===== config.mk =====
export PLATFORM = ihp-sg13g2
export DESIGN_NAME = fetch_stage
export DESIGN_NICKNAME = d
export VERILOG_FILES = /design/src/rtl/fetch_stage.sv
export SDC_FILE = /design/constraint.sdc
export NUM_CORES = 1
export LEC_CHECK = 0
export ABC_AREA = 1
export BUFFER_PORTS_ARGS = -buffer_cell sg13g2_buf_2
export CAP_MARGIN = 20
export CELL_PAD_IN_SITES_DETAIL_PLACEMENT = 1
export CELL_PAD_IN_SITES_GLOBAL_PLACEMENT = 1
export CORE_ASPECT_RATIO = 0.6
export CORE_MARGIN = 18
export CORE_UTILIZATION = 23
export CTS_BUF_LIST = sg13g2_buf_4 sg13g2_buf_8 sg13g2_buf_16
export DETAILED_ROUTE_END_ITERATION = 6
export GPL_TIMING_DRIVEN = 0
export PLACE_DENSITY = 0.53
export SYNTH_ARGS = -nofsm -noshare
export SYNTH_HDL_FRONTEND = slang
export SYNTH_SLANG_ARGS = --single-unit

===== constraint.sdc =====
create_clock -name CLK -period 2.3 [get_ports CLK]
set_input_delay 0.69 -clock CLK [delete_from_list [all_inputs] [get_ports CLK]]
set_output_delay 0.69 -clock CLK [all_outputs]
set_load 0.02 [all_outputs]

===== src/rtl/fetch_stage.sv =====
// Instruction-fetch stage with PC, req/ack memory handshake and IF/ID pipeline register.
// Optional FETCH_PERF_CNT_EN adds stall/flush cycle counters.
module fetch_stage #(
    parameter int unsigned          ADDR_W   = 64,
    parameter int unsigned          INSTR_W  = 32,
    parameter logic [ADDR_W-1:0]    RESET_PC = {ADDR_W{1'b0}}
) (
    input  logic                CLK,
    input  logic                Reset,
    input  logic                PC_WriteEn,
    input  logic                IFID_WriteEn,
    input  logic                Branch_Taken,
    input  logic [ADDR_W-1:0]   Branch_Target,
    output logic                IMem_Req,
    output logic [ADDR_W-1:0]   IMem_Addr,
    input  logic                IMem_Ack,
    input  logic [INSTR_W-1:0]  IMem_RData,
    output logic [ADDR_W-1:0]   IFID_PC,
    output logic [INSTR_W-1:0]  IFID_Instr,
    output logic                IFID_Valid,
    output logic [4:0]          IFID_rd,
    output logic [4:0]          IFID_rn,
    output logic [4:0]          IFID_rm,
    output logic                Fetch_Busy
`ifdef FETCH_PERF_CNT_EN
    ,
    output logic [31:0]         Stall_Cnt,
    output logic [31:0]         Flush_Cnt
`endif
);

    // WAIT is ISSUE with the request still outstanding; it behaves like ISSUE but reports busy.
    typedef enum logic [1:0] {
        ST_ISSUE   = 2'd0,
        ST_WAIT    = 2'd1,
        ST_HOLD    = 2'd2,
        ST_DISCARD = 2'd3
    } state_t;

    localparam logic [ADDR_W-1:0] PC_STEP = ADDR_W'(3'd4);

    state_t               state_r;
    state_t               nextState_s;
    logic [ADDR_W-1:0]    pc_r;
    logic [ADDR_W-1:0]    pcNext_s;
    logic [ADDR_W-1:0]    discardAddr_r;
    logic [INSTR_W-1:0]   holdInstr_r;
    logic [ADDR_W-1:0]    ifidPc_r;
    logic [INSTR_W-1:0]   ifidInstr_r;
    logic                 ifidValid_r;
    logic                 fetching_s;
    logic                 accept_s;
    logic                 capture_s;
    logic                 release_s;

    // Handshake qualifiers shared by the FSM and the datapath
    always_comb begin
        fetching_s = (state_r == ST_ISSUE) || (state_r == ST_WAIT);
        accept_s   = fetching_s && IMem_Ack && IFID_WriteEn && !Branch_Taken;
        capture_s  = fetching_s && IMem_Ack && !IFID_WriteEn && !Branch_Taken;
        release_s  = (state_r == ST_HOLD) && IFID_WriteEn && !Branch_Taken;
    end

    // FSM state register
    always_ff @(posedge CLK) begin
        if (Reset) begin
            state_r <= ST_ISSUE;
        end else begin
            state_r <= nextState_s;
        end
    end

    // FSM next-state logic; Branch_Taken outranks Ack and stall
    always_comb begin
        nextState_s = state_r;
        case (state_r)
            ST_ISSUE, ST_WAIT: begin
                if (Branch_Taken) begin
                    nextState_s = IMem_Ack ? ST_ISSUE : ST_DISCARD;
                end else if (IMem_Ack) begin
                    nextState_s = IFID_WriteEn ? ST_ISSUE : ST_HOLD;
                end else begin
                    nextState_s = ST_WAIT;
                end
            end
            ST_HOLD: begin
                if (Branch_Taken || IFID_WriteEn) begin
                    nextState_s = ST_ISSUE;
                end else begin
                    nextState_s = ST_HOLD;
                end
            end
            ST_DISCARD: begin
                if (IMem_Ack) begin
                    nextState_s = ST_ISSUE;
                end else begin
                    nextState_s = ST_DISCARD;
                end
            end
            default: nextState_s = ST_ISSUE;
        endcase
    end

    // FSM outputs: request, address and busy flag
    always_comb begin
        IMem_Req   = 1'b0;
        IMem_Addr  = pc_r;
        Fetch_Busy = 1'b0;
        case (state_r)
            ST_ISSUE: begin
                IMem_Req = !Reset;
            end
            ST_WAIT: begin
                IMem_Req   = !Reset;
                Fetch_Busy = 1'b1;
            end
            ST_HOLD: begin
                Fetch_Busy = 1'b1;
            end
            ST_DISCARD: begin
                IMem_Req   = !Reset;
                IMem_Addr  = discardAddr_r;
                Fetch_Busy = 1'b1;
            end
            default: begin
                IMem_Req = 1'b0;
            end
        endcase
    end

    // Next PC; a stalled PC refetches the same address
    always_comb begin
        pcNext_s = pc_r;
        if (Branch_Taken) begin
            pcNext_s = Branch_Target;
        end else if ((accept_s || release_s) && PC_WriteEn) begin
            pcNext_s = pc_r + PC_STEP;
        end else begin
            pcNext_s = pc_r;
        end
    end

    // PC, outstanding-address latch and hold buffer
    always_ff @(posedge CLK) begin
        if (Reset) begin
            pc_r          <= RESET_PC;
            discardAddr_r <= {ADDR_W{1'b0}};
            holdInstr_r   <= {INSTR_W{1'b0}};
        end else begin
            pc_r <= pcNext_s;
            if (fetching_s && Branch_Taken && !IMem_Ack) begin
                discardAddr_r <= pc_r;
            end
            if (Branch_Taken) begin
                holdInstr_r <= {INSTR_W{1'b0}};
            end else if (capture_s) begin
                holdInstr_r <= IMem_RData;
            end
        end
    end

    // IF/ID register; a cycle with IFID_WriteEn=1 but nothing delivered becomes a bubble
    always_ff @(posedge CLK) begin
        if (Reset) begin
            ifidPc_r    <= {ADDR_W{1'b0}};
            ifidInstr_r <= {INSTR_W{1'b0}};
            ifidValid_r <= 1'b0;
        end else if (Branch_Taken) begin
            ifidValid_r <= 1'b0;
        end else if (accept_s) begin
            ifidPc_r    <= pc_r;
            ifidInstr_r <= IMem_RData;
            ifidValid_r <= 1'b1;
        end else if (release_s) begin
            ifidPc_r    <= pc_r;
            ifidInstr_r <= holdInstr_r;
            ifidValid_r <= 1'b1;
        end else if (IFID_WriteEn) begin
            ifidValid_r <= 1'b0;
        end
    end

    assign IFID_PC    = ifidPc_r;
    assign IFID_Instr = ifidInstr_r;
    assign IFID_Valid = ifidValid_r;
    // Decoded without Valid gating: a stale flushed value can only cause a spurious stall
    assign IFID_rd    = ifidInstr_r[4:0];
    assign IFID_rn    = ifidInstr_r[9:5];
    assign IFID_rm    = ifidInstr_r[20:16];

`ifdef FETCH_PERF_CNT_EN
    logic [31:0] stallCnt_r;
    logic [31:0] flushCnt_r;

    // Free-running wrap-around event counters
    always_ff @(posedge CLK) begin
        if (Reset) begin
            stallCnt_r <= 32'd0;
            flushCnt_r <= 32'd0;
        end else begin
            if (!IFID_WriteEn) begin
                stallCnt_r <= stallCnt_r + 32'd1;
            end
            if (Branch_Taken) begin
                flushCnt_r <= flushCnt_r + 32'd1;
            end
        end
    end

    assign Stall_Cnt = stallCnt_r;
    assign Flush_Cnt = flushCnt_r;
`endif

endmodule


* After elaboration in Yosys (flattened, before gate mapping) *
Index checks and enable logic that the tools add are counted.

word-level totals
  word-level logic and storage cells = 56
  input bits = 102
  flip-flop bits (word level) = 259

operators by class
  bitwise operators = 1
  reductions and logical operators = 26
  mux-type cells = 18
  $add $sub $neg = 1
  equal/unequal tests = 3

operators by type and width
  kind                                                  count
  two-way mux 64 bit                                    5
  adder 64 x 3 -> 64 bit (second input constant)        1
  two-way mux 32 bit                                    2
  logical AND 1 bit                                     10
  two-way mux 2 bit                                     5
  one-hot mux 2 bit (3 select lines)                    1
  OR reduction 3 bit                                    2
  two-way mux 1 bit                                     5
  equality test 2 bit (second input constant)           2
  zero test 1 bit                                       4
  nonzero test 2 bit                                    2
  OR reduction 2 bit                                    2
  logical OR 1 bit                                      3
  nonzero test 3 bit                                    1
  equality test 2 x 1 -> 1 bit (second input constant)  1
  zero test 2 bit                                       1
  AND reduction 2 bit                                   1
  inverter 1 bit                                        1

* Logic depth before layout (Yosys ltp) *
  word-level depth = 9
  gate-level depth with buffers = 21
  depth with buffers taken out = 19

* Worst setup path before layout *
No wires, ideal clock.

  path kind = register -> register
  from = register pc_r[3]
  to = register pc_r[53]
  stages on the path, launching flop included = 21
  arrival = 2.208 ns
  setup time = 0.121 ns
  setup slack = -0.029 ns
  path buffers = 2
  path through = dfrbpq_1 -> nand2_2 -> nor3_2 -> nand4_1 -> nor3_2 -> nand4_1 -> buf_4 -> nor3_2 -> nand2_2 -> nor2b_2 -> nand2_2 -> nor3_2 -> nand2_2 -> nor2_2 -> nand3_1 -> buf_4 -> nor2_2 -> nand3_1 -> nand2_2 -> nand2_2 -> a21oi_2

between the ends
  cells in the longest elaborated chain, start to end = 3

ends and longest elaborated chain
  element                   line  RTL
  start: declaration        44    logic [ADDR_W-1:0] pc_r;
  start signal: assignment  150   pc_r <= pcNext_s;
  adder 64 x 3 -> 64 bit    137   pcNext_s = pc_r + PC_STEP;
  two-way mux 64 bit        136   end else if ((accept_s || release_s) && PC_WriteEn) begin
  two-way mux 64 bit        134   if (Branch_Taken) begin

No other way between the ends. The select of a mux whose other input is x is not followed.
A chain may end at the register's enable or synchronous reset.

* Final worst setup path *
  from = register pc_r[3]
  to = register pc_r[51]

Same word-level chain as after synthesis.

==> results.yml <==
logic_synthesis:
  yosys_warnings: 1
  synth_cell_types: 32
  synth-seq-cells: 259
  synth_top_area_share_pct: 54.5
  yosysTopAreaCell: "dfrbpq_1"
  synth_area_mm2: 0.0233
  avgSynthCellArea_um2: 15.5
  seq_area_frac_synth_pct: 54.5
  syn_inst: 1497
  ys_top_cells_by_area: "dfrbpq_1, a21oi_1, o21ai_1, buf_1, nor2_1"
timing:
  fin_tns_setup_ns: -2.03
  drv_fanout: 0
  relSlewSlack_pct: 84.2
  min_period_ns: 2.45
  fin_skew_ns: 0.00599
  grt_setup_unrepaired: "yes"
  final.period_utilization_pct: 107
  hold_viol: 0
  worst_slew_pin_slew_ns: 0.395
  whs_ns: 0.291
  fmax_ghz: 0.408
  setup_viol: 22
  drv_slew: 0
  setup_slack_ns: -0.154
die:
  tapCellCount: 0
  io_pins: 280
  die_area_mm2: 0.126
  start_util_pct: 23.4
  die_h_um: 282
  coreArea_mm2: 0.0993
  die_w_um: 447
  rows: 64
power:
  ir_worst_vdd_mv: 6.69
  power_density_mw_per_mm2: 388
  p_leak_nw: 4170
cells_and_area:
  nNetsFinal: 2372
  drive_gt1_share_pct: 19.2
  syn_to_final_growth_pct: 36.1
  n_antenna_cell: 0
  layout_common_cells: "a21oi_1, buf_2, buf_1, tiehi, dfrbpq_1"
  final_common_cell: "a21oi_1"
critical_path:
  slowest_delay_ns: 0.19
  required_ns: 2.45
  cp_data_arrival_time_ns: 2.61
  r2r-start: "pc_r[3]"
  cp-startpoint: "pc_r[3]"
  critPathKind: "reg2reg"
  endpoint: "pc_r[51]"
  critical_path.endpoint_type: "flop"
  crit_fanout: 5
  slowest_stage: "dfrbpq_2"
  cp_top_family: "simple AND/OR/NAND/NOR gates"
  cp_cell_sequence: "nand2_2, nor3_2, nand4_1, nor3_2, nand4_1, buf_4, nor3_2, nand2_2, nor2b_2, nand2_2, nor3_2, buf_8, nand2_2, nor2_2, nand3_1, buf_4, nor2_2, buf_1, a21oi_1, o21ai_1, a21oi_1"
  cp-start-kind: "flop"
  r2r_end: "pc_r[51]"
  reg2reg_depth: 21
  cp.depth: 21
  critPathBufInv: 4
  r2r_slack_ns: -0.15
clock_network:
  cts_made_buffers: 42
  cts_sinks: 259
  htreeDepth: 3
  clk_pin_slew_ns: 0.03
  insertion_delay_ns: 0.28
  cts_tree: "done"
  clockBufferDepth: 3
  root_buffer: "buf_16"
  cts-hold-fix-buffers: 0
drt:
  drt_pre_antenna_iters: 4
  post_drt_wl_per_cell_um: 38.2
  ant_nets: 0
  viasPerCell: 5.63
  drt_iter0_markers: 564
  via_count: 12800
  drc: 0
  routed_wl_um: 86900
global_routing:
  track_usage_pct: 8.81
  grt-busiest-layer: "Metal2"
  grt_use_metal3_pct: 15.8
  metal4_usage_pct: 0.0696
  grt_overflow: 0
  metal2_usage_pct: 19.7
  grt_pass1_wl_um: 123000
  antenna_found_initial: 0
  grt_max_degree: 9
  grt_pass1_vias: 14200
status:
  violations: "negative setup slack"
  status: "finished with violations"
hold_path:
  hold_depth: 2
  min_path_type: "reg2reg"
placement:
  place.port_buffers: 277
  routabilityCongestion: 0.503
  dp_hpwl_um: 71400
flow_run:
  timing.max_cap.violations: 0
flip-flops by register name, summed over array words and instances (netlist names):
register	count
IFID_PC	64
discardAddr_r	64
pc_r	64
IFID_Instr	32
holdInstr_r	32
state_r	2
IFID_Valid	1
report_power, final:
part | switching [mW] | internal, mW | total, mW
clock network | 1.58 | 3.16 | 4.74
logic | 0.733 | 0.325 | 1.06
registers | 0.0908 | 6.39 | 6.48
total | 2.40 | 9.87 | 12.3
synthesized netlist by cell type:
cell,number
inv_2,12
or2_1,1
a22oi_1,37
nand2_2,6
inv_4,2
nor4_1,5
nor3_1,23
inv_1,118
o21ai_1,233
nand2b_1,4
buf_4,2
nand3b_1,7
xnor2_1,10
nand4_1,8
a221oi_1,18
nor2_2,4
nand3_1,36
a21oi_1,361
buf_8,3
nor2_1,107
nor2b_1,3
dfrbpq_1,259
buf_1,129
dlygate4sd2_1,2
nand2_1,96
tiehi,1
a21o_1,1
and2_1,1
nor2b_2,1
nor3_2,4
and4_1,1
a21oi_2,2
layout make-up:
cell class                 instances  area, um^2
tie                              259        1880
buffer                           134        1060
sequential                       259       12700
fill                            7322       67600
inverter                         132         757
timing repair buffer             473        4110
clock buffer                      50        2270
multi-input combinational        969        8920
stage by stage:
step	setup WS [ns]	total power [mW]	instances	util, %	area [um^2]
after detailed placement	-1.04	7.58	2143	28.7	28500
after global routing	-0.383	12.7	2276	31.9	31700
after floorplan	-0.00470	7.03	1755	-	25100
final	-0.154	12.3	2276	31.9	31700
after global placement	-0.727	7.49	2032	27.9	27700
after CTS	-0.185	12.3	2266	31.8	31500
layer usage:
metal | wire [um] | up-vias
Metal1 | - | 6658
Metal2 | 43500 | 6043
Metal3 | 42500 | 124
Metal4 | 856 | 0
Metal5 | 0 | -
worst min-delay path by stage:
stage | startpoint | slack, ns | endpoint
2_1_floorplan | holdInstr_r[0] | 0.27 | holdInstr_r[0]
3_3_place_gp | holdInstr_r[21] | 0.28 | holdInstr_r[21]
3_5_place_dp | holdInstr_r[7] | 0.29 | holdInstr_r[7]
4_1_cts | holdInstr_r[7] | 0.29 | holdInstr_r[7]
5_1_grt | holdInstr_r[7] | 0.31 | holdInstr_r[7]
6_report | holdInstr_r[7] | 0.29 | holdInstr_r[7]
worst register-to-register path, delay by kind of cell, from the launching register on:
kind / cells / stage delay (ns)
buffers and inverters: 4 / 0.47
and+or+nand+nor: 14 / 1.47
DFF: 1 / 0.19
AOI/OAI and AO/OA: 3 / 0.21
cell families after synthesis:
group           after synthesis  share of synthesized area, %
flops                       259                          54.5
other cells                   1                        0.0312
simple gates                307                          10.8
buf+inv                     268                          7.80
compound gates              652                          26.2
xor+xnor                     10                         0.624
what timing repair did:
item / CTS / global route
hold endpoints to repair: 0 / 0
pin swaps: 32 / 36
endpoints found under the setup margin: 199 / 145
setup buffers: 88 / 25
gates resized for setup: 56 / 29
No activity file was read; power rests on OpenSTA's default activity.
